### src/rtl/control_unit.sv
// ---------------------------------------------------------------------------
// control_unit
//
// Hardwired Moore sequencer for the single-bus 32-bit datapath.  It holds the
// instruction register and steps through fetch (T0-T2) and execute (T3-T7)
// states.  Every datapath strobe is a combinational decode of the registered
// state and IR.  T1 (instruction read), LD T6 (operand read) and ST T7
// (operand write) wait for mem_ready.
//
// Ports
//   clock, clear          rising-edge clock, synchronous active-low reset
//   bus_in[31:0]          BusMuxOut, captured into IR at the end of T2
//   mem_ready             memory finishes the current Read/Write this cycle
//   start                 leaves the HALT state
//   reg_out/reg_in[15:0]  one-hot R0..R15 bus-out select / load enable
//   HIout..Cout           bus source selects
//   HIin..OutPortin       register load enables
//   BAout, Read, Write    R0-reads-zero, memory read, memory write
//   IncPC                 ALU increments its bus operand
//   op[4:0]               ALU operation
//   c_sext[31:0]          IR[18:0] sign-extended (bus source when Cout=1)
//   run, illegal          not-halted flag, one-cycle illegal-opcode pulse
// ---------------------------------------------------------------------------
module control_unit (
    input  logic        clock,
    input  logic        clear,
    input  logic [31:0] bus_in,
    input  logic        mem_ready,
    input  logic        start,
    output logic [15:0] reg_out,
    output logic [15:0] reg_in,
    output logic        HIout,
    output logic        LOout,
    output logic        Zhighout,
    output logic        Zlowout,
    output logic        PCout,
    output logic        MDRout,
    output logic        InPortout,
    output logic        Cout,
    output logic        HIin,
    output logic        LOin,
    output logic        Zhighin,
    output logic        Zlowin,
    output logic        PCin,
    output logic        MDRin,
    output logic        MARin,
    output logic        IRin,
    output logic        Yin,
    output logic        OutPortin,
    output logic        BAout,
    output logic        Read,
    output logic        Write,
    output logic        IncPC,
    output logic [4:0]  op,
    output logic [31:0] c_sext,
    output logic        run,
    output logic        illegal
);

    typedef enum logic [3:0] {
        stReset, stT0, stT1, stT2, stT3, stT4, stT5, stT6, stT7, stHalt
    } state_t;

    typedef enum logic [3:0] {
        clsAlu3, clsAluImm, clsMulDiv, clsUnary, clsLoad, clsLoadImm,
        clsStore, clsIn, clsOut, clsMfhi, clsMflo, clsNop, clsHalt, clsIllegal
    } opClass_t;

    state_t      state;
    state_t      nextState;
    logic [31:0] ir;
    opClass_t    irClass;
    opClass_t    fetchClass;
    logic [15:0] raHot;
    logic [15:0] rbHot;
    logic [15:0] rcHot;

    // Groups the 5-bit opcode into the instruction families that share a
    // step sequence.  Opcodes without an assigned meaning (10011-10101 and
    // 11100-11111) are all treated as illegal.
    function automatic opClass_t classify(input logic [4:0] opc);
        opClass_t cls;
        if (opc == 5'd0)                        cls = clsLoad;
        else if (opc == 5'd1)                   cls = clsLoadImm;
        else if (opc == 5'd2)                   cls = clsStore;
        else if (opc <= 5'd11)                  cls = clsAlu3;
        else if (opc <= 5'd14)                  cls = clsAluImm;
        else if (opc <= 5'd16)                  cls = clsMulDiv;
        else if (opc <= 5'd18)                  cls = clsUnary;
        else if (opc == 5'd22)                  cls = clsIn;
        else if (opc == 5'd23)                  cls = clsOut;
        else if (opc == 5'd24)                  cls = clsMfhi;
        else if (opc == 5'd25)                  cls = clsMflo;
        else if (opc == 5'd26)                  cls = clsNop;
        else if (opc == 5'd27)                  cls = clsHalt;
        else                                    cls = clsIllegal;
        return cls;
    endfunction

    // The T2 branch has to look at the word on the bus because IR only
    // takes it at the end of T2; everything later decodes the stable IR.
    assign irClass    = classify(ir[31:27]);
    assign fetchClass = classify(bus_in[31:27]);
    assign raHot      = 16'h0001 << ir[26:23];
    assign rbHot      = 16'h0001 << ir[22:19];
    assign rcHot      = 16'h0001 << ir[18:15];
    assign c_sext     = {{13{ir[18]}}, ir[18:0]};

    // State and instruction register.  Reset wins over everything, including
    // a pending IR load, so a reset during T2 leaves IR cleared.
    always_ff @(posedge clock) begin
        if (!clear) begin
            state <= stReset;
            ir    <= '0;
        end else begin
            state <= nextState;
            if (state == stT2) begin
                ir <= bus_in;
            end
        end
    end

    // Next-state logic.  Each family leaves for T0 from its last step; the
    // three memory stall states hold until mem_ready is seen.
    always_comb begin
        nextState = stReset;
        case (state)
            stReset: nextState = stT0;
            stT0:    nextState = stT1;
            stT1:    nextState = mem_ready ? stT2 : stT1;
            stT2: begin
                if (fetchClass == clsNop)       nextState = stT0;
                else if (fetchClass == clsHalt) nextState = stHalt;
                else                            nextState = stT3;
            end
            stT3: begin
                case (irClass)
                    clsAlu3, clsAluImm, clsMulDiv, clsUnary,
                    clsLoad, clsLoadImm, clsStore: nextState = stT4;
                    default:                       nextState = stT0;
                endcase
            end
            stT4:    nextState = (irClass == clsUnary) ? stT0 : stT5;
            stT5: begin
                case (irClass)
                    clsMulDiv, clsLoad, clsStore: nextState = stT6;
                    default:                      nextState = stT0;
                endcase
            end
            stT6: begin
                if (irClass == clsLoad)       nextState = mem_ready ? stT7 : stT6;
                else if (irClass == clsStore) nextState = stT7;
                else                          nextState = stT0;
            end
            stT7: begin
                if (irClass == clsStore) nextState = mem_ready ? stT0 : stT7;
                else                     nextState = stT0;
            end
            stHalt:  nextState = start ? stT0 : stHalt;
            default: nextState = stReset;
        endcase
    end

    // Moore output decode.  Everything defaults to 0 so each state only names
    // the strobes it raises; RESET and HALT therefore drive nothing.
    always_comb begin
        reg_out   = '0;
        reg_in    = '0;
        HIout     = 1'b0;
        LOout     = 1'b0;
        Zhighout  = 1'b0;
        Zlowout   = 1'b0;
        PCout     = 1'b0;
        MDRout    = 1'b0;
        InPortout = 1'b0;
        Cout      = 1'b0;
        HIin      = 1'b0;
        LOin      = 1'b0;
        Zhighin   = 1'b0;
        Zlowin    = 1'b0;
        PCin      = 1'b0;
        MDRin     = 1'b0;
        MARin     = 1'b0;
        IRin      = 1'b0;
        Yin       = 1'b0;
        OutPortin = 1'b0;
        BAout     = 1'b0;
        Read      = 1'b0;
        Write     = 1'b0;
        IncPC     = 1'b0;
        op        = '0;
        illegal   = 1'b0;
        run       = (state != stReset) && (state != stHalt);
        case (state)
            stT0: begin
                PCout = 1'b1; MARin = 1'b1; IncPC = 1'b1; op = 5'b00011;
                Zhighin = 1'b1; Zlowin = 1'b1;
            end
            stT1: begin
                Zlowout = 1'b1; PCin = 1'b1; Read = 1'b1; MDRin = 1'b1;
            end
            stT2: begin
                MDRout = 1'b1; IRin = 1'b1;
            end
            stT3: begin
                case (irClass)
                    clsAlu3, clsAluImm: begin reg_out = rbHot; Yin = 1'b1; end
                    clsMulDiv:          begin reg_out = raHot; Yin = 1'b1; end
                    clsUnary: begin
                        reg_out = rbHot; op = ir[31:27]; Zhighin = 1'b1; Zlowin = 1'b1;
                    end
                    clsLoad, clsLoadImm, clsStore: begin
                        reg_out = rbHot; BAout = 1'b1; Yin = 1'b1;
                    end
                    clsIn:      begin InPortout = 1'b1; reg_in = raHot; end
                    clsOut:     begin reg_out = raHot; OutPortin = 1'b1; end
                    clsMfhi:    begin HIout = 1'b1; reg_in = raHot; end
                    clsMflo:    begin LOout = 1'b1; reg_in = raHot; end
                    clsIllegal: illegal = 1'b1;
                    default: ;
                endcase
            end
            stT4: begin
                case (irClass)
                    clsAlu3: begin
                        reg_out = rcHot; op = ir[31:27]; Zhighin = 1'b1; Zlowin = 1'b1;
                    end
                    clsAluImm: begin
                        Cout = 1'b1; op = ir[31:27]; Zhighin = 1'b1; Zlowin = 1'b1;
                    end
                    clsMulDiv: begin
                        reg_out = rbHot; op = ir[31:27]; Zhighin = 1'b1; Zlowin = 1'b1;
                    end
                    clsUnary: begin Zlowout = 1'b1; reg_in = raHot; end
                    clsLoad, clsLoadImm, clsStore: begin
                        Cout = 1'b1; op = 5'b00011; Zhighin = 1'b1; Zlowin = 1'b1;
                    end
                    default: ;
                endcase
            end
            stT5: begin
                case (irClass)
                    clsAlu3, clsAluImm, clsLoadImm: begin Zlowout = 1'b1; reg_in = raHot; end
                    clsMulDiv:                      begin Zlowout = 1'b1; LOin = 1'b1; end
                    clsLoad, clsStore:              begin Zlowout = 1'b1; MARin = 1'b1; end
                    default: ;
                endcase
            end
            stT6: begin
                case (irClass)
                    clsMulDiv: begin Zhighout = 1'b1; HIin = 1'b1; end
                    clsLoad:   begin Read = 1'b1; MDRin = 1'b1; end
                    clsStore:  begin reg_out = raHot; MDRin = 1'b1; end
                    default: ;
                endcase
            end
            stT7: begin
                case (irClass)
                    clsLoad:  begin MDRout = 1'b1; reg_in = raHot; end
                    clsStore: Write = 1'b1;
                    default: ;
                endcase
            end
            default: ;
        endcase
    end

endmodule

### config.mk
export PLATFORM = ihp-sg13g2
export DESIGN_NAME = control_unit
export DESIGN_NICKNAME = d
export VERILOG_FILES = /design/src/rtl/control_unit.sv
export SDC_FILE = /design/constraint.sdc
export NUM_CORES = 1
export LEC_CHECK = 0
export BUFFER_PORTS_ARGS = -buffer_cell sg13g2_buf_2
export CORE_AREA = 30 30 165 168
export CTS_BUF_LIST = sg13g2_buf_4 sg13g2_buf_8
export DETAILED_ROUTE_END_ITERATION = 6
export DIE_AREA = 0 0 195 198
export HOLD_SLACK_MARGIN = 0.15
export PLACE_DENSITY_LB_ADDON = 0.2
export SYNTH_ARGS = -nofsm -noshare
export SYNTH_HDL_FRONTEND = slang
export SYNTH_SLANG_ARGS = --single-unit
export TNS_END_PERCENT = 100
### constraint.sdc
create_clock -name clock -period 2.3 [get_ports clock]
set_clock_uncertainty 0.2 [all_clocks]
set_input_delay 0.575 -clock clock [delete_from_list [all_inputs] [get_ports clock]]
set_output_delay 0.575 -clock clock [all_outputs]
set_load 0.005 [all_outputs]
**Word level (Yosys, flattened, before mapping)**

Cells that the tools add are included.

- Muxes and demuxes: 84
- Magnitude comparators: 8
- Shift operators: 3
- Equality and inequality tests: 39
- Reduce and logical (&&, ||, !) cells: 17

Operators with widths:

| operator | count |
|---|---|
| 4-bit two-way mux | 24 |
| 16-bit two-way mux | 5 |
| 16-bit one-hot mux with 2 select lines | 2 |
| 16-bit one-hot mux with 4 select lines | 1 |
| 5-bit equality test, second input constant | 12 |
| 16-bit one-hot mux with 3 select lines | 1 |
| 1-bit by 4-bit left shift with 16-bit output, first input constant | 3 |
| 4-bit one-hot mux with 10 select lines | 1 |
| 3-bit two-way mux | 11 |
| 4-bit by 3-bit equality test with 1-bit output, second input constant | 8 |
| 4-bit equality test, second input constant | 8 |
| 1-bit two-way mux | 30 |
| 5-bit by 4-bit <= comparator with 1-bit output, second input constant | 4 |
| 5-bit <= comparator, second input constant | 4 |
| 4-bit by 2-bit equality test with 1-bit output, second input constant | 4 |
| 5-bit one-hot mux with 3 select lines | 1 |
| 3-bit OR reduction | 5 |
| 6-bit OR reduction | 2 |
| 5-bit by 1-bit equality test with 1-bit output, second input constant | 2 |
| 5-bit by 2-bit equality test with 1-bit output, second input constant | 2 |
| 5-bit zero test | 2 |
| 5-bit one-hot mux with 2 select lines | 1 |
| 4-bit by 1-bit equality test with 1-bit output, second input constant | 2 |
| 4-bit zero test | 2 |
| other kinds (9) | 14 |

- Register bits after elaboration: 36
- Input port bits: 36

**Longest topological paths before layout**

Gate-level depths: netlist of run 1.

- Depth after elaboration: 18
- Mapped depth: 10

**Worst setup path after synthesis of run 1**

Ideal clock, no wire load.

- Path type: reg-to-output
- Start point: register state[2]
- End point: output reg_in[10]
- Arrival time: 1.125 ns
- Stages on the path, launching flop included: 10
- Path buffers: 4
- Setup slack: 0.400 ns
- Cell sequence: dfrbpq_1 -> buf_8 -> nor2b_2 -> buf_8 -> and2_1 -> buf_8 -> and4_2 -> nor4_2 -> buf_8 -> nor2b_1

- Word-level cells in the longest chain between the ends: 2
- Elaborated cells on any way between the ends: 5
- Those cells by class: 4 x eq/ne; 1 x mux

RTL lines:

| what | line | RTL |
|---|---|---|
| start: declaration | 69 | `state_t state;` |
| start signal: assignment | 113 | `state <= stReset;` |
| start signal: assignment | 116 | `state <= nextState;` |
| 4-bit equality test or 4-bit by 3-bit equality test with 1-bit output (tied branches) | 194 | `case (state)` |
| 16-bit one-hot mux with 4 select lines * | 194 |  |
| end: declaration | 31 | `output logic [15:0] reg_in,` |

Every way passes the cells marked *; elsewhere a longest branch is shown, timed or not.

**Final worst setup path of run 1**

- Start point: register ir[29]
- End point: output reg_out[4]

- Word-level cells in the longest chain between the ends: 18
- Elaborated cells on any way between the ends: 40
- Those cells by class: 4 x order compare; 15 x eq/ne; 17 x mux; 4 x reduce/logical

RTL lines:

| what | line | RTL |
|---|---|---|
| start: declaration | 71 | `logic [31:0] ir;` |
| start signal: assignment | 118 | `ir <= bus_in;` |
| 5-bit equality test | 95 | `else if (opc == 5'd27) cls = clsHalt;` |
| 1-bit two-way mux | 95 |  |
| 3-bit two-way mux | 94 | `else if (opc == 5'd26) cls = clsNop;` |
| 3-bit two-way mux | 93 | `else if (opc == 5'd25) cls = clsMflo;` |
| 3-bit two-way mux | 92 | `else if (opc == 5'd24) cls = clsMfhi;` |
| 3-bit two-way mux | 91 | `else if (opc == 5'd23) cls = clsOut;` |
| 4-bit two-way mux | 90 | `else if (opc == 5'd22) cls = clsIn;` |
| 4-bit two-way mux | 89 | `else if (opc <= 5'd18) cls = clsUnary;` |
| [2 not listed] | n/a |  |
| 4-bit two-way mux | 86 | `else if (opc <= 5'd11) cls = clsAlu3;` |
| 4-bit two-way mux | 85 | `else if (opc == 5'd2) cls = clsStore;` |
| 4-bit two-way mux | 84 | `else if (opc == 5'd1) cls = clsLoadImm;` |
| 4-bit two-way mux * | 83 | `if (opc == 5'd0) cls = clsLoad;` |
| 4-bit by 2-bit equality test with 1-bit output, or another cell as far along | 206 | `case (irClass)` |
| 6-bit OR reduction (no line) or 2-bit OR reduction (tied branches) | n/a |  |
| 16-bit one-hot mux with 2 select lines | 206 |  |
| 16-bit one-hot mux with 3 select lines * | 194 |  |
| end: declaration | 30 | `output logic [15:0] reg_out,` |

Marks and branches as above.

==> out/metrics.cfg, run 1 <==
[global_route]
metal4_usage_pct=0.115
grt_max_degree=9
grt_pass1_wl_um=26900
grt_util_metal2_pct=14.8
top_usage_layer=Metal2
overflow=0
grt_pass1_vias=3869
track_usage_pct=6.22
antenna_found_initial=0
globalRoutemetal3Util_pct=10.5

[synth]
synth_area_mm2=0.00620
ys_ff_latch=36
ys_warn_count=1
synth_cell_types=33
yosysSeqAreaShare_pct=28.5
synth_cells=488
synthTopCellsByArea=dfrbpq_1 28%, mux2_1 7.9%, buf_1 6.9%
yosysTopAreaCellShare_pct=28.5
yosysTopAreaCell=dfrbpq_1
avgSynthCellArea_um2=12.7

[cells_and_area]
multiInputGateArea_mm2=0.00370
final_common_cell=buf_2
area_growth_pct=25.1
layout.cells.non_filler=654
nNetsFinal=688
n_antenna_cell=0
layout_common_cells=143 x buf_2, 56 x buf_1, 43 x and2_1, 36 x nand2_1, 36 x tiehi
drive_above_1_share_pct=29.7
finish.instance_area_mm2=0.00775
fillers=1223
regArea_mm2=0.00178

[timing]
drv_slew=0
setup_viol=0
min_period_ps=2240
drv_fanout=0
hold_viol_final=0
tightest_slew_ps=365
hold_ws_ps=170
fin_ws_ps=56.9
slew_headroom_pct=85.4
timing.final.crit_share_pct=97.5
fmax_ghz=0.446

[floorplanning]
start_util_pct=33.9
die_w_um=195
die_area_mm2=0.0386
tap_cells=0
row_count=36
dieHeight_um=198
core_mm2=0.0183
io_pins=129

[placement]
hpwlAfterDp_um=15500
placed_area_mm2=0.00720
preCtsSetupSlack_ps=161
dp_cells=613
routabilityCongestion=0.553
io_buffer_count=128

[power]
p_per_area_mw_per_mm2=229
leakage_nw=682
max-vdd-ir-drop_mv=5.13

[clock_network]
path_clk_slew_ps=40
cts_tree=done
clock-sinks=36
root_buffer=buf_4
cts_buffers=9
htreeDepth=3
clk_latency_ps=230
hold_buffers=0
clock_path_buffers=2

[critical_path]
crit_fanout=8
critPathArrivalTime_ps=1470
end_kind=output pin
worstSetupPathType=reg2out
required_ps=1520
cp-start-kind=flop

[drt]
drcViolationCount=0
wl_per_cell_um=28.7
ant_nets=0
vias=3816
drtPass1Iterations=4
vias_per_cell=5.83
wl_um=18800
first_iter_violations=154

[run_status]
status=finished, final reports clean

[min_path]
hp-class=reg2reg

[job]
cap_violations=0

[synth_stat cells (all sizes together)]
cell / n
a21oi: 11
inv: 14
nor3: 19
nor4: 10
tiehi: 1
nand2b: 8
dfrbpq: 36
and4: 5
nand2: 39
o21ai: 35
nor2: 34
or3: 1
a22oi: 24
a221oi: 5
mux2: 27
buf: 85
nand4: 14
and2: 46
nand3: 17
and3: 3
xnor2: 1
nand3b: 4
nor2b: 30
a21o: 16
or2: 3
[per-stage QoR]
step / setup TNS (ps) / utilization, % / power, mW
6_report: 0 / 42.4 / 1.78
5_1_grt: -115 / 42.4 / 1.88
4_1_cts: -10.3 / 40.6 / 1.76
3_5_place_dp: 0 / 39.4 / 1.44
3_3_place_gp: 0 / 39.4 / 1.44
2_1_floorplan: 0 / - / 1.28
[layer usage]
layer   vias to the layer above  routed length [um]
Metal1                     1958                   -
Metal2                     1751                9520
Metal3                      107                8670
Metal4                        0                 588
Metal5                        -                   0
[registers in the layout, indices dropped and copies added, names as in the netlist]
signal,flops
state,4
ir,32
[power by group]
part / switching, mW / internal, mW
Sequential: 0.0463 / 0.920
Clock: 0.152 / 0.148
Combinational: 0.269 / 0.241
Total: 0.468 / 1.31
[critical path: stages, from the launching register on]
cell and delay [ps]:
dfrbpq_2 230, nor4_2 240, buf_1 140, and4_2 230, buf_2 140, a22oi_1 100, nand3_1 70, buf_2 100
[timing repair]
item                                    CTS  global route
setup buffers                             4            25
resized for setup                        15            29
endpoints found under the setup margin   27            30
pin swaps                                 2             7
[final cells by class]
class	instances	share of cell area [%]
repair buffers	203	23.0
clock inverters	4	0.281
flip-flops and latches	36	22.9
multi-input cells	352	47.7
clock buffers	9	1.69
inverters	14	1.03
tie cells	36	3.37
[cell families (layout without fill, tap and decap cells)]
kind of cell           Yosys count  count (layout)  synth area share, %
flip-flops                      36              36                 28.5
AO/OA/AOI/OAI                   91              91                 15.4
XOR/XNOR                         1               1                0.234
buffers and inverters           99             230                 13.7
other                            1              36                0.117
AND/OR/NAND/NOR                233             233                 34.2
multiplexers                    27              27                 7.91
[path summary, 6_finish.rpt]
path,slack [ps],cells past startpoint,end,from
max,60,7,reg_out[4],ir[29]
min,170,2,ir[27],ir[27]
max reg2reg,590,8,ir[14],state[0]
min reg2reg,170,2,ir[27],ir[27]
(Power assumes the default switching activity.)
==> run 2, diff against run 1 <==
- CELL_PAD_IN_SITES_DETAIL_PLACEMENT: default -> 0
- CELL_PAD_IN_SITES_GLOBAL_PLACEMENT: default -> 1
==> out/metrics.cfg, run 2 (same netlist as run 1, synthesis figures left out) <==
[floorplanning]
core_mm2=0.0183  ; unchanged
die_area_mm2=0.0386  ; unchanged
io_pins=129  ; unchanged
tap_cells=0  ; unchanged
start_util_pct=33.9  ; unchanged
dieHeight_um=198  ; unchanged
row_count=36  ; unchanged
die_w_um=195  ; unchanged

[timing]
slew_headroom_pct=83.9  ; was 85.4%
timing.final.crit_share_pct=96.1  ; was 97.5%
hold_viol_final=0  ; unchanged
tns_ps=0  ; unchanged
setup_viol=0  ; unchanged
drv_fanout=0  ; unchanged
fmax_ghz=0.452  ; was 0.446 GHz
min_period_ps=2210  ; was 2240 ps
drv_slew=0  ; unchanged
tightest_slew_ps=405  ; was 365 ps
fin_ws_ps=89.4  ; was 56.9 ps

[power]
p_per_area_mw_per_mm2=230  ; was 229 mW/mm2
clkPwrFrac_pct=17.1  ; was 16.9%
switching_power_uw=451  ; was 468 uW
seq_power_share_pct=55.0  ; was 54.3%
max-vdd-ir-drop_mv=3.66  ; was 5.13 mV
p_int_mw=1.30  ; was 1.31 mW
p_sw_share_pct=25.8  ; was 26.3%
combPwrFrac_pct=27.9  ; was 28.7%
leakage_nw=697  ; was 682 nW

[placement]
routabilityCongestion=0.541  ; was 0.553
io_buffer_count=128  ; unchanged
dp_cells=612  ; was 613
hpwlAfterDp_um=15600  ; was 15,500 um
preCtsSetupSlack_ps=185  ; was 161 ps

[run_status]
status=finished, final reports clean  ; unchanged

[min_path]
worstHoldStart=ir[2]  ; was ir[27]
min_path_cells=2  ; unchanged
hp-class=reg2reg  ; unchanged
whs_endpoint=ir[2]  ; was ir[27]

[critical_path]
required_ps=1520  ; about the same
worstSetupPathType=reg2out  ; unchanged
reg2reg_slack_ps=580  ; was 590 ps
crit_fanout=7  ; was 8
r2r-end=ir[25]  ; was ir[14]
end_kind=output pin  ; unchanged
ff2ff_path_depth=7  ; was 8
critPathArrivalTime_ps=1440  ; was 1470 ps
r2r_start=state[1]  ; was state[0]
cp-start-kind=flop  ; unchanged

[drt]
wl_per_cell_um=28.8  ; was 28.7 um
ant_nets=0  ; unchanged
drcViolationCount=0  ; unchanged
wl_um=18500  ; was 18,800 um
drtPass1Iterations=4  ; unchanged
first_iter_violations=195  ; was 154
vias=3764  ; was 3,816
vias_per_cell=5.87  ; was 5.83

[global_route]
grt_pass1_wl_um=27000  ; was 26,900 um
grt_max_degree=9  ; unchanged
track_usage_pct=6.18  ; was 6.22%
overflow=0  ; unchanged
antenna_found_initial=0  ; unchanged
grt_pass1_vias=3881  ; was 3,869

[cells_and_area]
drive_above_1_share_pct=28.9  ; was 29.7%
layout.cells.non_filler=641  ; was 654
top_register=ir  ; unchanged
n_antenna_cell=0  ; unchanged
largest_reg_flops=32  ; unchanged
layout_common_cells=142 x buf_2, 45 x buf_1, 43 x and2_1, 37 x nand2_1, 36 x tiehi  ; was 143 x buf_2, 56 x buf_1, 43 x and2_1, 36 x nand2_1, 36 x tiehi
nNetsFinal=675  ; was 688
reg_top3=ir: 32 flops, state: 4 flops  ; unchanged
area_growth_pct=22.6  ; was 25.1%
final_common_cell=buf_2  ; unchanged

[clock_network]
clock-sinks=36  ; unchanged
clock_path_buffers=2  ; unchanged
cts_buffers=9  ; unchanged
clk_latency_ps=220  ; was 230 ps
cts_tree=done  ; unchanged
root_buffer=buf_4  ; unchanged
htreeDepth=3  ; unchanged
path_clk_slew_ps=40  ; about the same
hold_buffers=0  ; unchanged

[job]
cap_violations=0  ; unchanged

==> run 2: cell count changes in the layout (fill, tap and decap cells not counted), sizes merged <==
cell  previous run  this run
buf            212       199
==> run 2: timing repair <==
item / in CTS / in global routing
resized for setup: 6 / 31
cloned: 0 / 0
pin swaps: 2 / 3
setup buffers: 3 / 13
endpoints found under the setup margin: 28 / 33
==> run 2: power groups by stage <==
| stage | sequential, mW | combinational, mW | clock (mW) |
|---|---|---|---|
| 2_1_floorplan | 0.938 | 0.344 | 0 |
| 3_3_place_gp | 0.967 | 0.471 | 0 |
| 3_5_place_dp | 0.968 | 0.470 | 0 |
| 4_1_cts | 0.958 | 0.476 | 0.311 |
| 5_1_grt | 0.968 | 0.538 | 0.336 |
| 6_report | 0.962 | 0.487 | 0.298 |
==> run 2: worst max-delay path by stage <==
stage / slack, ps / to / cells past startpoint / startpoint
after global routing: -8 / reg_in[4] / 9 / state[2]
after CTS: 2 / reg_out[8] / 8 / ir[30]
after floorplan: 400 / reg_in[10] / 9 / state[2]
final: 90 / reg_out[11] / 7 / state[2]
after detailed placement: 190 / reg_out[4] / 7 / ir[30]
after global placement: 200 / reg_out[3] / 8 / ir[28]
==> run 2: layout make-up <==
cell class | instances | area, um2
Multi-Input combinational cell | 352 | 3670
Clock buffer | 9 | 131
Tie cell | 36 | 261
Fill cell | 1202 | 10700
Timing Repair Buffer | 190 | 1660
Sequential cell | 36 | 1770
Clock inverter | 4 | 21.8
Inverter | 14 | 79.8
==> run 2: critical path, stage by stage (launching register included) <==
cell and delay, ps:
dfrbpq_2 220, nor2b_2 170, buf_1 130, nand2_2 120, nor3_1 260, a221oi_1 130, o21ai_1 70, buf_2 110
==> run 2: through the flow <==
step                utilization [%]  hold WS (ps)  power, mW  cell area [um2]
CTS                            40.3           193       1.74             7380
global route                   41.5           207       1.84             7600
finish                         41.5           189       1.75             7600
floorplan                         -           165       1.28             6450
detailed placement             39.3           182       1.44             7180
global placement               39.3           176       1.44             7180
==> run 2: layer usage <==
layer / routed length (um) / GRT usage, % / up-vias
Metal5: 0 / 0 / -
Metal3: 8540 / 10.1 / 107
Metal1: - / - / 1934
Metal2: 9310 / 15.2 / 1723
Metal4: 596 / 0 / 0
==> run 3, diff against run 2 <==
- SETUP_SLACK_MARGIN: default -> 0.4
==> out/metrics.cfg, run 3 (same netlist as run 1, synthesis figures left out) <==
[run_status]
status=finished, final reports clean  ; unchanged

[clock_network]
hold_buffers=0  ; unchanged
cts_tree=done  ; unchanged
cts_buffers=9  ; unchanged
root_buffer=buf_4  ; unchanged
htreeDepth=3  ; unchanged
clk_latency_ps=220  ; about the same
clock-sinks=36  ; unchanged
path_clk_slew_ps=40  ; about the same
clock_path_buffers=2  ; unchanged

[global_route]
grt_max_degree=9  ; unchanged
grt_pass1_vias=4040  ; was 3,881
antenna_found_initial=0  ; unchanged
grt_pass1_wl_um=28300  ; was 27,000 um
overflow=0  ; unchanged
track_usage_pct=6.43  ; was 6.18%

[floorplanning]
die_w_um=195  ; unchanged
io_pins=129  ; unchanged
die_area_mm2=0.0386  ; unchanged
row_count=36  ; unchanged
dieHeight_um=198  ; unchanged
start_util_pct=33.9  ; unchanged
tap_cells=0  ; unchanged
core_mm2=0.0183  ; unchanged

[drt]
drcViolationCount=0  ; unchanged
wl_um=19300  ; was 18,500 um
dr_wl_metal4_um=691  ; was 596 um
vias_per_cell=5.78  ; was 5.87
routed.top_layer=Metal5  ; was Metal4
wl_metal3_um=8680  ; was 8540 um
ant_nets=0  ; unchanged
first_iter_violations=217  ; was 195
drtPass1Iterations=4  ; unchanged
wl_per_cell_um=28.0  ; was 28.8 um
vias=3991  ; was 3,764
wl_metal2_um=9870  ; was 9310 um

[cells_and_area]
final_common_cell=buf_2  ; unchanged
n_antenna_cell=0  ; unchanged
reg_top3=ir: 32 flops, state: 4 flops  ; unchanged
layout_common_cells=157 x buf_2, 66 x buf_1, 42 x and2_1, 36 x tiehi, 35 x o21ai_1  ; was 142 x buf_2, 45 x buf_1, 43 x and2_1, 37 x nand2_1, 36 x tiehi
finish.instance_area_mm2=0.00846  ; was 0.00760 mm2
area_growth_pct=36.5  ; was 22.6%
layout.cells.non_filler=690  ; was 641
largest_reg_flops=32  ; unchanged
drive_above_1_share_pct=37.0  ; was 28.9%
fillers=1159  ; was 1,202
top_register=ir  ; unchanged
nNetsFinal=724  ; was 675

[placement]
io_buffer_count=128  ; unchanged
preCtsSetupSlack_ps=185  ; unchanged
routabilityCongestion=0.541  ; unchanged
dp_cells=612  ; unchanged
placed_area_mm2=0.00718  ; unchanged
hpwlAfterDp_um=15600  ; unchanged

[critical_path]
crit_family=compound AO/OA/AOI/OAI gates  ; was simple AND/OR/NAND/NOR gates
end_kind=output pin  ; unchanged
cp-start-kind=flop  ; unchanged
critPathLaunch=ir[27]  ; was state[2]
cp_slowest_cell=dfrbpq_2  ; was nor3_1
worstSetupPathType=reg2out  ; unchanged
crit_chain=buf_8 > or3_1 > a21oi_2 > or2_1 > a22oi_1 > o21ai_1 > buf_2  ; was nor2b_2 > buf_1 > nand2_2 > nor3_1 > a221oi_1 > o21ai_1 > buf_2
critPathArrivalTime_ps=1400  ; was 1440 ps
crit_fanout=7  ; unchanged
required_ps=1520  ; about the same
critical_path_buf_inv_count=2  ; unchanged
reg2reg_slack_ps=690  ; was 580 ps
r2r_start=state[2]  ; was state[1]
r2r-end=ir[25]  ; unchanged
cp_slowest_stage_delay_ps=240  ; was 260 ps
ff2ff_path_depth=8  ; was 7

[timing]
hold_viol_final=0  ; unchanged
timing.final.crit_share_pct=94.5  ; was 96.1%
drv_slew=0  ; unchanged
slew_headroom_pct=84.4  ; was 83.9%
tns_ps=0  ; unchanged
fmax_ghz=0.460  ; was 0.452 GHz
fin_ws_ps=127  ; was 89.4 ps
drv_fanout=0  ; unchanged
setup_viol=0  ; unchanged
min_period_ps=2170  ; was 2210 ps
rsz0062_at_grt=yes
tightest_slew_ps=391  ; was 405 ps

[min_path]
worstHoldStart=ir[2]  ; unchanged
hp-class=reg2reg  ; unchanged
whs_endpoint=ir[2]  ; unchanged
min_path_cells=2  ; unchanged

[power]
max-vdd-ir-drop_mv=3.66  ; about the same
combPwrFrac_pct=31.8  ; was 27.9%
p_int_mw=1.37  ; was 1.30 mW
seq_power_share_pct=52.0  ; was 55.0%
p_per_area_mw_per_mm2=219  ; was 230 mW/mm2
switching_power_uw=484  ; was 451 uW
leakage_nw=658  ; was 697 nW
p_sw_share_pct=26.1  ; was 25.8%
clkPwrFrac_pct=16.2  ; was 17.1%
finalPower_mw=1.85  ; was 1.75 mW

[job]
cap_violations=0  ; unchanged

[run 3: per-layer routing]
layer,global-route usage (%),vias to the layer above
Metal5,0,-
Metal4,0.0344,6
Metal3,10.3,123
Metal2,16.1,1830
Metal1,-,2032
[run 3: area by class of cell]
cell class / count / area (um2) / area share [%]
clock buffer: 9 / 131 / 1.54
tie: 36 / 261 / 3.09
multi-input combinational: 352 / 3840 / 45.4
sequential: 36 / 1780 / 21.0
clock inverter: 4 / 21.8 / 0.257
inverter: 14 / 85.3 / 1.01
timing repair buffer: 239 / 2340 / 27.6
[run 3: repair_timing]
item / 4_1_cts / 5_1_grt
gates resized for setup: 79 / 45
setup endpoints to repair: 55 / 60
setup buffers: 37 / 28
pin swaps: 19 / 20
[run 3: power by group through the flow]
stage	combinational [mW]	clock [mW]	sequential (mW)
floorplan	0.344	0	0.938
global placement	0.471	0	0.967
detailed placement	0.470	0	0.968
CTS	0.530	0.311	0.962
global route	0.645	0.337	0.970
finish	0.589	0.300	0.963
[run 3: worst max-delay path by stage]
stage | cells after the start | to | slack, ps
2_1_floorplan | 9 | reg_in[10] | 400
3_3_place_gp | 8 | reg_out[3] | 200
3_5_place_dp | 7 | reg_out[4] | 190
4_1_cts | 7 | reg_out[14] | 150
5_1_grt | 8 | reg_out[2] | 30
6_report | 7 | reg_out[14] | 130
[run 3: per-stage QoR]
step,utilization [%],hold WS [ps]
after global placement,39.3,176
after detailed placement,39.3,182
final,46.3,189
after CTS,43.8,193
after floorplan,-,165
after global routing,46.3,209
[run 3: worst min-delay path: stages, from the launching register on]
cell and delay (ps):
dfrbpq_1 180, mux2_1 110, and2_1 70
